==> config.mk <==
export PLATFORM = asap7
export DESIGN_NAME = jts16_buswait
export DESIGN_NICKNAME = d
export VERILOG_FILES = /design/src/rtl/jts16_buswait.sv
export SDC_FILE = /design/constraint.sdc
export NUM_CORES = 1
export LEC_CHECK = 0
export ABC_AREA = 1
export BUFFER_PORTS_ARGS = -buffer_cell BUFx4_ASAP7_75t_R
export CORE_ASPECT_RATIO = 0.8
export CORE_UTILIZATION = 31
export CORNER = TC
export CTS_CLUSTER_DIAMETER = 8
export DETAILED_ROUTE_END_ITERATION = 6
export PLACE_DENSITY = 0.54
export SETUP_SLACK_MARGIN = 15.0
export SYNTH_ARGS = -nofsm -noshare
export SYNTH_HDL_FRONTEND = slang
export SYNTH_SLANG_ARGS = --single-unit
==> constraint.sdc <==
# times in ps, capacitances in fF
create_clock -name clk -period 435 [get_ports clk]
set_input_delay 108.75 -clock clk [delete_from_list [all_inputs] [get_ports clk]]
set_output_delay 108.75 -clock clk [all_outputs]
set_load 0.5 [all_outputs]
==> src/rtl/jts16_buswait.sv <==
`default_nettype none
// +------------------------------------------------------------------------+
// | Module   : jts16_buswait                                               |
// | Purpose  : DTACKn/BERRn generator for the 68000 main bus with          |
// |            per-channel wait states, ok handshake and bus timeout.     |
// | Revision : 1.0                                                         |
// +------------------------------------------------------------------------+
module jts16_buswait #(
    parameter int CH      = 4,
    parameter int WAITW   = 3,
    parameter int TOW     = 8,
    parameter int TIMEOUT = 200,
    parameter int DEF_ACK = 1
) (
    input  logic                clk,
    input  logic                rst,
    input  logic                cpu_cen,
    input  logic                cpu_cenb,
    input  logic                ASn,
    input  logic [CH-1:0]       cs,
    input  logic [CH*WAITW-1:0] wait_cfg,
    input  logic [CH-1:0]       hs_en,
    input  logic [CH-1:0]       ok,
    output logic                DTACKn,
    output logic                BERRn,
    output logic [CH-1:0]       ack_ch,
    output logic                busy
);

    localparam int CHW = (CH > 1) ? $clog2(CH) : 1;

    localparam logic [2:0] c_IDLE   = 3'd0;
    localparam logic [2:0] c_WAIT   = 3'd1;
    localparam logic [2:0] c_NOCS   = 3'd2;
    localparam logic [2:0] c_OKWAIT = 3'd3;
    localparam logic [2:0] c_ACK    = 3'd4;
    localparam logic [2:0] c_ERR    = 3'd5;

    localparam logic [TOW-1:0] c_TIMEOUT = TOW'(TIMEOUT);

    logic [2:0]       r_state, w_state;
    logic [CHW-1:0]   r_ch, w_ch;
    logic [WAITW-1:0] r_wcnt, w_wcnt;
    logic [TOW-1:0]   r_tcnt, w_tcnt;
    logic             r_qual, w_qual;
    logic             r_nohs, w_nohs;
    logic             r_dtackn, w_dtackn;
    logic             r_berrn, w_berrn;
    logic [CH-1:0]    r_ack, w_ack;

    logic [CHW-1:0]   w_sel;
    logic [WAITW-1:0] w_cfg;
    logic [TOW-1:0]   w_tinc;
    logic             w_tout;
    logic             w_okack;
    logic             w_ack_now;
    logic             w_adv;
    logic             w_unused;

    // phi2 enable is reserved for future sequencing
    assign w_unused = cpu_cenb;

    // Lowest-index active chip select wins
    always_comb begin
        w_sel = '0;
        for (int i = CH - 1; i >= 0; i--) begin
            if (cs[i]) w_sel = CHW'(i);
        end
    end

    assign w_cfg   = wait_cfg[int'(w_sel)*WAITW +: WAITW];
    assign w_tinc  = (&r_tcnt) ? r_tcnt : r_tcnt + TOW'(1);
    assign w_tout  = (TIMEOUT != 0) && (w_tinc == c_TIMEOUT);
    // Qualify flag masks an ok left high by the previous access
    assign w_okack = !r_nohs && (!hs_en[r_ch] || (ok[r_ch] && r_qual));

    always_comb begin
        w_state   = r_state;
        w_ch      = r_ch;
        w_wcnt    = r_wcnt;
        w_tcnt    = r_tcnt;
        w_qual    = r_qual;
        w_nohs    = r_nohs;
        w_dtackn  = r_dtackn;
        w_berrn   = r_berrn;
        w_ack     = r_ack;
        w_ack_now = 1'b0;
        w_adv     = 1'b0;
        case (r_state)
            c_IDLE: begin
                if (!ASn) begin
                    w_tcnt = '0;
                    w_qual = 1'b0;
                    w_nohs = 1'b0;
                    if (|cs) begin
                        w_ch    = w_sel;
                        w_wcnt  = w_cfg;
                        w_state = c_WAIT;
                    end else if (DEF_ACK != 0) begin
                        w_ch    = '0;
                        w_wcnt  = WAITW'(1);
                        w_state = c_NOCS;
                    end else begin
                        w_ch    = '0;
                        w_nohs  = 1'b1;
                        w_state = c_OKWAIT;
                    end
                end
            end
            c_WAIT, c_NOCS, c_OKWAIT: begin
                if (r_state == c_OKWAIT) w_qual = 1'b1;
                if (ASn) begin
                    w_state = c_IDLE;
                end else if (cpu_cen) begin
                    w_tcnt = w_tinc;
                    if (r_state == c_OKWAIT) begin
                        w_ack_now = w_okack;
                    end else if (r_wcnt != '0) begin
                        w_wcnt = r_wcnt - WAITW'(1);
                    end else if (r_state == c_NOCS || !hs_en[r_ch]) begin
                        // No handshake: acknowledge on the expiring tick itself
                        w_ack_now = 1'b1;
                    end else begin
                        w_adv = 1'b1;
                    end
                    if (w_ack_now) begin
                        w_dtackn = 1'b0;
                        w_ack    = (r_state == c_NOCS) ? '0 : (CH'(1) << r_ch);
                        w_state  = c_ACK;
                    end else if (w_tout) begin
                        w_berrn = 1'b0;
                        w_state = c_ERR;
                    end else if (w_adv) begin
                        w_qual  = 1'b0;
                        w_state = c_OKWAIT;
                    end
                end
            end
            c_ACK: begin
                if (ASn) begin
                    w_dtackn = 1'b1;
                    w_ack    = '0;
                    w_state  = c_IDLE;
                end
            end
            c_ERR: begin
                if (ASn) begin
                    w_berrn = 1'b1;
                    w_state = c_IDLE;
                end
            end
            default: w_state = c_IDLE;
        endcase
    end

    always_ff @(posedge clk) begin
        if (rst) begin
            r_state  <= c_IDLE;
            r_ch     <= '0;
            r_wcnt   <= '0;
            r_tcnt   <= '0;
            r_qual   <= 1'b0;
            r_nohs   <= 1'b0;
            r_dtackn <= 1'b1;
            r_berrn  <= 1'b1;
            r_ack    <= '0;
        end else begin
            r_state  <= w_state;
            r_ch     <= w_ch;
            r_wcnt   <= w_wcnt;
            r_tcnt   <= w_tcnt;
            r_qual   <= w_qual;
            r_nohs   <= w_nohs;
            r_dtackn <= w_dtackn;
            r_berrn  <= w_berrn;
            r_ack    <= w_ack;
        end
    end

    assign DTACKn = r_dtackn;
    assign BERRn  = r_berrn;
    assign ack_ch = r_ack;
    assign busy   = (r_state != c_IDLE);

endmodule
`default_nettype wire

==> results of run 1 <==
critical path, cell delays in order (launching register included):
cell                  delay (ps)
DFFHQNx1_ASAP7_75t_R          78
AND3x1_ASAP7_75t_R            48
INVx1_ASAP7_75t_R             20
BUFx4_ASAP7_75t_R             30
final cells by class:
type	count	area (um^2)
well taps	62	1.808
multi-input cells	183	18.92
repair buffers	34	3.470
flip-flops and latches	23	6.707
inverters	45	2.027
clock buffers	4	0.4228
fillers	459	55.23
layout by cell type, fill, tap and decap left out, drive strengths merged:
cell type	count
AND2	13
OR3	2
OAI22	1
INV	45
AOI221	1
OAI21	11
BUF	38
AOI211	1
AOI21	16
OR4	1
NAND2	25
AND3	19
AO21	17
DFFHQN	23
NOR2	35
NOR3	3
OA21	28
XOR2	4
AO32	2
NAND3	4
power groups by stage:
stage / logic [mW] / registers (mW) / clock network (mW)
after global routing: 0.207 / 0.101 / 0.0405
after global placement: 0.197 / 0.103 / 0
after detailed placement: 0.197 / 0.103 / 0
after CTS: 0.198 / 0.0997 / 0.0386
after floorplan: 0.176 / 0.0985 / 0
final: 0.197 / 0.0997 / 0.0380
metal layers:
metal | part of all wire, % | up-vias
M1 | - | 899
M2 | 47 | 1072
M3 | 42 | 84
M4 | 7.1 | 20
M5 | 3.5 | 0
M6 | 0 | 0
M7 | 0 | -
sequential cells by signal, summed over array words and instances (netlist names):
register	count
BERRn	1
DTACKn	1
ack_ch	4
r_ch	2
r_qual	1
r_state	3
r_tcnt	8
r_wcnt	3
kinds of logic after synthesis:
group	share of synthesized area (%)
xor gates and xnor gates	2.283
DFF	23.87
buffers and inverters	8.770
and+or+nand+nor	35.70
AOI/OAI and AO/OA	29.37
worst paths after layout:
check | from | end | slack [ps]
max | r_state[1]$_SDFFE_PP0P_ | busy | 97
min reg2reg | BERRn$_SDFFE_PP1P_ | BERRn$_SDFFE_PP1P_ | 63
min | BERRn$_SDFFE_PP1P_ | BERRn$_SDFFE_PP1P_ | 63
max reg2reg | r_state[1]$_SDFFE_PP0P_ | r_wcnt[0]$_SDFFE_PP0P_ | 100
==> summary.txt, run 1 <==
Final layout
  – Final core utilization: 37.66%
  – Fraction of layout cells with a size suffix above 1: 32.87%
  – Final cell count without fillers: 351
  – Ant diodes: 0
  – Area growth, synth to finish: 18.73%
  – Cell area after layout: 33.36 um^2
  – Total number of nets in the final design: 319

STA
  – Actual transition at the worst max-transition pin: 128.6 ps
  – Share of the clock period used by the worst path after layout: 77.64%
  – Final Hold Viols: 0
  – Endpoints failing setup: 0
  – Final-layout setup total negative slack: 0 ps
  – Setup Skew: 4.142 ps
  – Post-route minimum period: 337.7 ps
  – Unrepaired setup endpoints after global routing: false
  – Headroom to the max-slew limit: 59.81%
  – Maximum clock frequency: 2.961 GHz
  – Slack of the critical path: 97.28 ps
  – Final Max Slew Viols: 0
  – Final hold slack: 62.81 ps

Clocking
  – Root buffer selected by CTS: BUFx2_ASAP7_75t_R
  – Number of buffers added for setup after CTS: 0
  – Depth of the CTS H-tree: 1
  – Number of instances resized during post-cts repair: 0
  – Clock latency of the later-clocked register in the worst-skew pair: 51 ps
  – Clock tree from TritonCTS: done
  – Deepest clock path buffer count: 2
  – Number of buffers inserted for hold repair after clock tree synthesis: 0
  – Clock-pin slew on the worst setup and hold paths: 43 ps
  – Number of buffers added by the clock tree synthesis step: 3
  – CTS Sinks: 23

Detailed routing
  – Routed length per instance: 1.484 um
  – WL M4: 37 um
  – Detailed-route vias per instance: 5.912
  – Via count: 2075
  – Pre-antenna DRT Iters: 2
  – Final wirelength: 521 um
  – Number of antenna-violating nets in the routed design: 0
  – M2 Routed Length: 246 um
  – Wire length on M3: 219 um
  – Residual DRC: 0
  – Initial DRC count: 57

Critical path
  – Logic depth of the worst register-to-register path: 9
  – Worst Path Required: 326 ps
  – Critical path launch point type: flip-flop
  – Critical path type: reg2out
  – Crit path DAT: 229 ps
  – Type of destination of the critical path: output pin
  – Maximum fanout count along the critical path: 5

Pwr
  – Total internal power: 184.6 uW
  – Final Total Pwr: 334.3 uW
  – Largest voltage drop on the vdd net: 2.818 mV
  – Portion of total power attributed to sequential cells: 29.8%
  – Power density over cell area: 10020 mW/mm^2
  – Gate power share: 58.8%
  – Leakage power: 29.37 nW
  – Net Sw Power: 149.7 uW
  – Clk pwr share: 11.4%
  – Switch share: 44.77%

Yosys
  – Post-synthesis net count: 284
  – Mapped Cells: 255
  – Top flip-flop cell by instance count after synthesis: DFFHQNx1_ASAP7_75t_R
  – Post-synth top area cell: DFFHQNx1_ASAP7_75t_R
  – Proportion of netlist area held by the largest area contributor: 23.87%
  – Share of flip-flops with an asynchronous set or reset after synthesis: 0%
  – Average footprint of a synthesized cell: 0.1102 um^2
  – Distinct cells, synth: 25
  – Area of the mapped netlist: 28.10 um^2
  – Biggest area contributors in the synthesized netlist: DFFHQNx1_ASAP7_75t_R, NOR2x1_ASAP7_75t_R, OA21x2_ASAP7_75t_R
  – Sequential element share of the synthesized area: 23.87%
  – Most frequent cell after synthesis: INVx1_ASAP7_75t_R
  – Synth Register Bits: 23
  – Count of warnings emitted by yosys: 1
  – Commonest cells in the synthesized netlist: INVx1_ASAP7_75t_R, NOR2x1_ASAP7_75t_R, OA21x2_ASAP7_75t_R

GRT
  – Vias in the first global route: 1959
  – Total track usage: 4.956%
  – Most congested layer reported by global routing: M2
  – Global routing M3 resource utilization: 8.562%
  – Wire length of the first global-routing pass: 863 um
  – Pin count of the biggest net entering global routing: 17
  – GRT Residual Overflow: 0
  – M2 track demand over resource: 12.52%
  – M4 track demand over resource in global routing: 1.541%

Placement
  – Buffers on Ports: 34
  – Cell area after placement: 32.94 um^2
  – Cell Count Post-Placement: 347
  – Placer's final routability congestion estimate: 0.5424
  – Minimum setup slack after placement: 74.63 ps
  – HPWL after detailed placement: 420.4 um

Die
  – Standard-cell rows: 31
  – Number of top-level pins: 36
  – Die Y-Extent: 10.51 um
  – Area of the placeable core: 88.59 um^2
  – Die Outline Area: 132.9 um^2
  – Die boundary width: 12.64 um
  – Initial core utilization: 31.72%

Hold path
  – Type of the tightest min-delay check: reg2reg
  – Number of cells traversed by the worst hold path: 2

Outcome
  – Result of the run: complete, no violations

Flow run
  – Number of max-capacitance violations reported: 0
(Power assumes the default switching activity.)
==> run 2, diff against run 1 <==
Settings changed: PLACE_DENSITY 0.54 to 0.56.
Clock period 435 ps to 310 ps, I/O delays scaled along.
==> summary.txt, run 2 (synthesized netlist as in run 1, its figures left out) <==
Critical path
  – Crit path DAT: 210 ps
  – Peak per-stage delay on the critical path: 61 ps
  – Critical path launch point type: flip-flop
  – Critical path type: reg2out
  – Worst Path Required: 233 ps
  – Type of destination of the critical path: output pin
  – Maximum fanout count along the critical path: 5
  – Worst-path cell chain: BUFx3 -> AND3x4 -> INVx1 -> BUFx4
  – Cell with the biggest individual delay on the critical path: DFFHQNx1_ASAP7_75t_R
  – Logic depth of the worst register-to-register path: 11

Pwr
  – Power density over cell area: 14040 mW/mm^2
  – Final Total Pwr: 493.0 uW
  – Leakage power: 32.16 nW
  – Largest voltage drop on the vdd net: 6.174 mV

Clocking
  – Root buffer selected by CTS: BUFx2_ASAP7_75t_R
  – Clock tree from TritonCTS: done
  – Depth of the CTS H-tree: 1
  – Clock-pin slew on the worst setup and hold paths: 40 ps
  – CTS Sinks: 23
  – Deepest clock path buffer count: 2
  – Number of buffers added by the clock tree synthesis step: 3
  – Number of buffers inserted for hold repair after clock tree synthesis: 0
  – Clock latency of the later-clocked register in the worst-skew pair: 50 ps

Hold path
  – Number of cells traversed by the worst hold path: 2
  – Type of the tightest min-delay check: in2reg

Final layout
  – Cell area after layout: 35.11 um^2
  – Most common cell after layout, fill and taps aside: INVx1_ASAP7_75t_R
  – Final core utilization: 39.63%
  – Storage element area: 6.707 um^2
  – Fraction of layout cells with a size suffix above 1: 37.86%
  – Area growth, synth to finish: 24.96%
  – Ant diodes: 0
  – Most flops, register: r_tcnt
  – Most frequent cells in the layout: INVx1_ASAP7_75t_R, BUFx4_ASAP7_75t_R, NOR2x1_ASAP7_75t_R, OA21x2_ASAP7_75t_R, DFFHQNx1_ASAP7_75t_R
  – Flip-flop count of the largest register after layout: 8
  – Total number of nets in the final design: 339
  – Multi-input gate area in the final layout: 19.06 um^2
  – Fillers: 476

Detailed routing
  – Top Layer Used: M5
  – Initial DRC count: 29
  – Residual DRC: 0
  – Number of antenna-violating nets in the routed design: 0
  – Pre-antenna DRT Iters: 2
  – Routed length per instance: 1.437 um
  – Final wirelength: 533 um
  – Via count: 2154
  – WL M4: 37 um
  – Detailed-route vias per instance: 5.806
  – M2 Routed Length: 243 um
  – Wire length on M3: 237 um

STA
  – Slack of the critical path: 22.63 ps
  – Setup Skew: 4.148 ps
  – Headroom to the max-slew limit: 84.27%
  – Actual transition at the worst max-transition pin: 50.33 ps
  – Unrepaired setup endpoints after global routing: true
  – Final Max Slew Viols: 0
  – Final-layout setup total negative slack: 0 ps
  – Maximum clock frequency: 3.480 GHz
  – Share of the clock period used by the worst path after layout: 92.70%
  – Post-route minimum period: 287.4 ps
  – Final Hold Viols: 0
  – Endpoints failing setup: 0

GRT
  – Total track usage: 5.117%
  – Wire length of the first global-routing pass: 909 um
  – Pin count of the biggest net entering global routing: 13
  – Vias in the first global route: 2090
  – GRT Residual Overflow: 0

Die
  – Die boundary width: 12.64 um
  – Area of the placeable core: 88.59 um^2
  – Die Outline Area: 132.9 um^2
  – Standard-cell rows: 31
  – Die Y-Extent: 10.51 um
  – Number of top-level pins: 36
  – Initial core utilization: 31.72%

Flow run
  – Number of max-capacitance violations reported: 0

Placement
  – Cell area after placement: 34.42 um^2
  – Placer's final routability congestion estimate: 0.5577
  – HPWL after detailed placement: 452.7 um
  – Buffers on Ports: 34
  – Minimum setup slack after placement: 13.05 ps

Outcome
  – Result of the run: complete, no violations
-- run 2: cell count changes in the layout (fill, tap and decap cells not counted) --
cell / previous run / this run
BUFx3_ASAP7_75t_R: 0 / 20
BUFx2_ASAP7_75t_R: 3 / 4
AND3x1_ASAP7_75t_R: 19 / 17
AND3x2_ASAP7_75t_R: 0 / 1
AND3x4_ASAP7_75t_R: 0 / 1
BUFx10_ASAP7_75t_R: 1 / 0
-- run 2: what timing repair did --
item                                    CTS  global route
setup buffers                             1             2
hold endpoints to repair                  0             0
pin swaps                                 0             0
endpoints found under the setup margin    1             8
resized for setup                         2             1
-- run 2: final timing paths --
| kind | endpoint | slack, ps | start |
|---|---|---|---|
| worst max register to register | ack_ch[1]$_SDFFE_PP0P_ | 23 | r_state[1]$_SDFFE_PP0P_ |
| worst min-delay path | r_tcnt[6]$_SDFFE_PP0P_ | 44 | rst |
| worst max-delay path | busy | 23 | r_state[1]$_SDFFE_PP0P_ |
| worst min register to register | BERRn$_SDFFE_PP1P_ | 61 | BERRn$_SDFFE_PP1P_ |
-- run 2: routing by layer --
layer	vias up	global-route usage (%)
M3	74	9.470
M5	0	1.322
M4	16	1.778
M1	938	-
M2	1126	12.33
M6	0	0
M7	-	0
-- run 2: through the flow --
stage	instances	hold slack [ps]
4_1_cts	369	44.61
2_1_floorplan	255	60.98
6_report	371	44.42
5_1_grt	371	42.94
3_5_place_dp	364	63.90
3_3_place_gp	364	62.96
-- run 2: final cells by class --
cell class              count  area share [%]
multi-input cells         183           54.28
flip-flops and latches     23           19.10
repair buffers             54           14.87
inverters                  45           5.772
well taps                  62           5.150
clock buffers               4          0.8306
-- run 2: critical path, delay by kind of cell (launching register included) --
family                 cells  cell delay, ps
buffers and inverters      3              66
AND/OR/NAND/NOR            1              32
flip-flops                 1              61
-- run 2: power by group --
part,switching (mW),internal (mW)
clock network,0.0270,0.0132
registers,0.0118,0.117
logic,0.175,0.149
total,0.213,0.280
==> run 3, diff against run 2 <==
Settings changed: ABC_AREA 1 to unset.
==> summary.txt, run 3 <==
Outcome
  – Result of the run: complete, no violations

Detailed routing
  – Initial DRC count: 35
  – Via count: 2043
  – Number of antenna-violating nets in the routed design: 0
  – Pre-antenna DRT Iters: 3
  – Detailed-route vias per instance: 6.229
  – Residual DRC: 0
  – Final wirelength: 497 um
  – Routed length per instance: 1.515 um

STA
  – Actual transition at the worst max-transition pin: 88.06 ps
  – Endpoints failing setup: 0
  – Setup Skew: 4.815 ps
  – Final Hold Viols: 0
  – Final Max Slew Viols: 0
  – Final-layout setup total negative slack: 0 ps
  – Unrepaired setup endpoints after global routing: true
  – Headroom to the max-slew limit: 72.48%
  – Maximum clock frequency: 3.329 GHz
  – Post-route minimum period: 300.4 ps
  – Share of the clock period used by the worst path after layout: 96.90%

Die
  – Number of top-level pins: 36
  – Die boundary width: 11.85 um
  – Standard-cell rows: 28
  – Die Y-Extent: 9.879 um
  – Area of the placeable core: 73.89 um^2
  – Die Outline Area: 117.1 um^2
  – Initial core utilization: 32.56%

Critical path
  – Crit path DAT: 339 ps
  – Worst Path Required: 348 ps
  – Critical Path End: r_qual$_SDFFE_PP0P_
  – Capture instance of the worst register-to-register path: r_qual$_SDFFE_PP0P_
  – Peak per-stage delay on the critical path: 65 ps
  – Critical path launch point type: flip-flop
  – Critical path startpoint: r_tcnt[0]$_SDFFE_PP0P_
  – Critical path type: reg2reg
  – Worst-path cell chain: OR5x1 -> NOR2x2 -> AOI21x1 -> OR5x1 -> BUFx3 -> AND3x1 -> OR3x1 -> AOI21x1
  – Slack of the worst reg-to-reg path: 10 ps
  – Critical register-to-register path startpoint: r_tcnt[0]$_SDFFE_PP0P_
  – Maximum fanout count along the critical path: 3
  – Logic depth of the worst register-to-register path: 8
  – Cell with the biggest individual delay on the critical path: OR5x1_ASAP7_75t_R
  – Type of destination of the critical path: flip-flop

Clocking
  – Deepest clock path buffer count: 2
  – Depth of the CTS H-tree: 1
  – Clock latency of the later-clocked register in the worst-skew pair: 50 ps
  – Root buffer selected by CTS: BUFx2_ASAP7_75t_R
  – CTS Sinks: 23
  – Number of buffers added by the clock tree synthesis step: 3
  – Clock tree from TritonCTS: done
  – Clock-pin slew on the worst setup and hold paths: 40 ps

GRT
  – Vias in the first global route: 1967
  – Total track usage: 5.476%
  – Wire length of the first global-routing pass: 842 um
  – GRT Residual Overflow: 0
  – Pin count of the biggest net entering global routing: 15

Yosys
  – Main combinational cell family by area after synthesis: simple AND/OR/NAND/NOR gates
  – Average footprint of a synthesized cell: 0.1140 um^2
  – Distinct cells, synth: 29
  – Adder-Cell Fraction of Synth Area: 0%
  – Xor and xnor fraction of the mapped netlist area: 0.6667%
  – Post-synth top area cell: DFFHQNx1_ASAP7_75t_R
  – Most frequent cell after synthesis: INVx1_ASAP7_75t_R
  – Biggest area contributors in the synthesized netlist: DFFHQNx1_ASAP7_75t_R, NAND2x1_ASAP7_75t_R, OA211x2_ASAP7_75t_R
  – Proportion of netlist area held by the largest area contributor: 27.88%
  – Simple-gate area share of the yosys netlist: 32.24%
  – Share of flip-flops with an asynchronous set or reset after synthesis: 0%
  – Sequential element share of the synthesized area: 27.88%
  – Count of warnings emitted by yosys: 1
  – Fraction of the mapped netlist area in compound gates: 31.21%
  – Mapped Cells: 211
  – Commonest cells in the synthesized netlist: INVx1_ASAP7_75t_R, DFFHQNx1_ASAP7_75t_R, NAND2x1_ASAP7_75t_R
  – Post-synthesis net count: 240
  – Top flip-flop cell by instance count after synthesis: DFFHQNx1_ASAP7_75t_R
  – Area of the mapped netlist: 24.06 um^2
  – Synth Register Bits: 23

Final layout
  – Most frequent cells in the layout: BUFx4_ASAP7_75t_R, INVx1_ASAP7_75t_R, BUFx3_ASAP7_75t_R, DFFHQNx1_ASAP7_75t_R, NAND2x1_ASAP7_75t_R
  – Total number of nets in the final design: 302
  – Fraction of layout cells with a size suffix above 1: 43.38%
  – Final core utilization: 43.03%
  – Fillers: 413
  – Cell area after layout: 31.80 um^2
  – Most common cell after layout, fill and taps aside: BUFx4_ASAP7_75t_R
  – Flip-flop count of the largest register after layout: 8
  – Most flops, register: r_tcnt
  – Final cell count without fillers: 328
  – Area growth, synth to finish: 32.18%
  – Ant diodes: 0

Flow run
  – Number of max-capacitance violations reported: 0

Pwr
  – Power density over cell area: 14220 mW/mm^2
  – Leakage power: 30.49 nW
  – Largest voltage drop on the vdd net: 4.237 mV

Placement
  – HPWL after detailed placement: 409.1 um
  – Cell Count Post-Placement: 318
  – Buffers on Ports: 34
  – Cell area after placement: 30.92 um^2
  – Placer's final routability congestion estimate: 0.5259

Hold path
  – Type of the tightest min-delay check: reg2reg
[run 3: cell count changes in the layout (fill, tap and decap cells not counted), sizes merged, moves of 8 or more]
| cell | previous run | this run |
|---|---|---|
| AND4 | 0 | 8 |
| OR3 | 2 | 12 |
| NOR2 | 35 | 16 |
| NAND2 | 25 | 17 |
| INV | 45 | 30 |
| BUF | 58 | 69 |
| OA211 | 0 | 12 |
| OA21 | 28 | 13 |
| AND3 | 19 | 10 |
| AOI21 | 16 | 6 |
[run 3: worst min-delay path by stage]
stage	endpoint	startpoint	slack, ps	depth (start not counted)
5_1_grt	DTACKn$_SDFFE_PP1P_	DTACKn$_SDFFE_PP1P_	52	1
3_5_place_dp	DTACKn$_SDFFE_PP1P_	DTACKn$_SDFFE_PP1P_	52	1
4_1_cts	DTACKn$_SDFFE_PP1P_	DTACKn$_SDFFE_PP1P_	50	1
3_3_place_gp	DTACKn$_SDFFE_PP1P_	DTACKn$_SDFFE_PP1P_	52	1
2_1_floorplan	DTACKn$_SDFFE_PP1P_	DTACKn$_SDFFE_PP1P_	50	1
6_report	DTACKn$_SDFFE_PP1P_	DTACKn$_SDFFE_PP1P_	49	1
[run 3: layout make-up]
cell class              count  area [um^2]  share of cell area (%)
multi-input cells         150        15.48                   48.69
flip-flops and latches     23        6.751                   21.23
repair buffers             65        6.299                   19.81
well taps                  56        1.633                   5.135
inverters                  30        1.341                   4.218
clock buffers               4       0.2916                  0.9170
[run 3: what timing repair did]
action,CTS,global route
pin swaps,2,7
endpoints found under the hold margin,0,0
setup endpoints to repair,6,5
gates resized for setup,3,1
hold buffers,0,0
setup buffers,1,5
[run 3: per-stage QoR]
stage | setup WS [ps] | hold WS [ps] | power, mW
finish | 9.611 | 49.29 | 0.4520
global placement | 2.349 | 51.59 | 0.4074
CTS | 7.780 | 49.95 | 0.4477
detailed placement | 2.902 | 51.67 | 0.4079
floorplan | 8.576 | 50.11 | 0.3358
global route | 2.138 | 52.41 | 0.4718
[run 3: cells by family (layout without fill, tap and decap cells)]
logic type / Yosys count / in the layout
AO/OA/AOI/OAI: 65 / 65
XOR/XNOR: 1 / 1
buffers and inverters: 38 / 99
flip-flops: 23 / 23
AND/OR/NAND/NOR: 84 / 84
[run 3: critical path, delay by kind of cell (launching register included)]
family	cells	cell delay, ps
AO/OA/AOI/OAI	2	23
buffers and inverters	1	24
AND/OR/NAND/NOR	5	179
flip-flops	1	62
[run 3: where the power goes]
part	leakage, nW	internal, mW	switching (mW)	total, mW
Combinational	25.0	0.147	0.134	0.281
Sequential	5.23	0.114	0.0148	0.129
Clock	0.273	0.0132	0.0281	0.0413
[run 3: per-layer routing]
layer	track usage (%)	routed length, um	up-vias
M1	-	-	865
M4	2.395	52	18
M5	1.677	17	2
M2	13.01	221	1062
M7	0	0	-
M6	0	0	0
M3	9.752	204	96
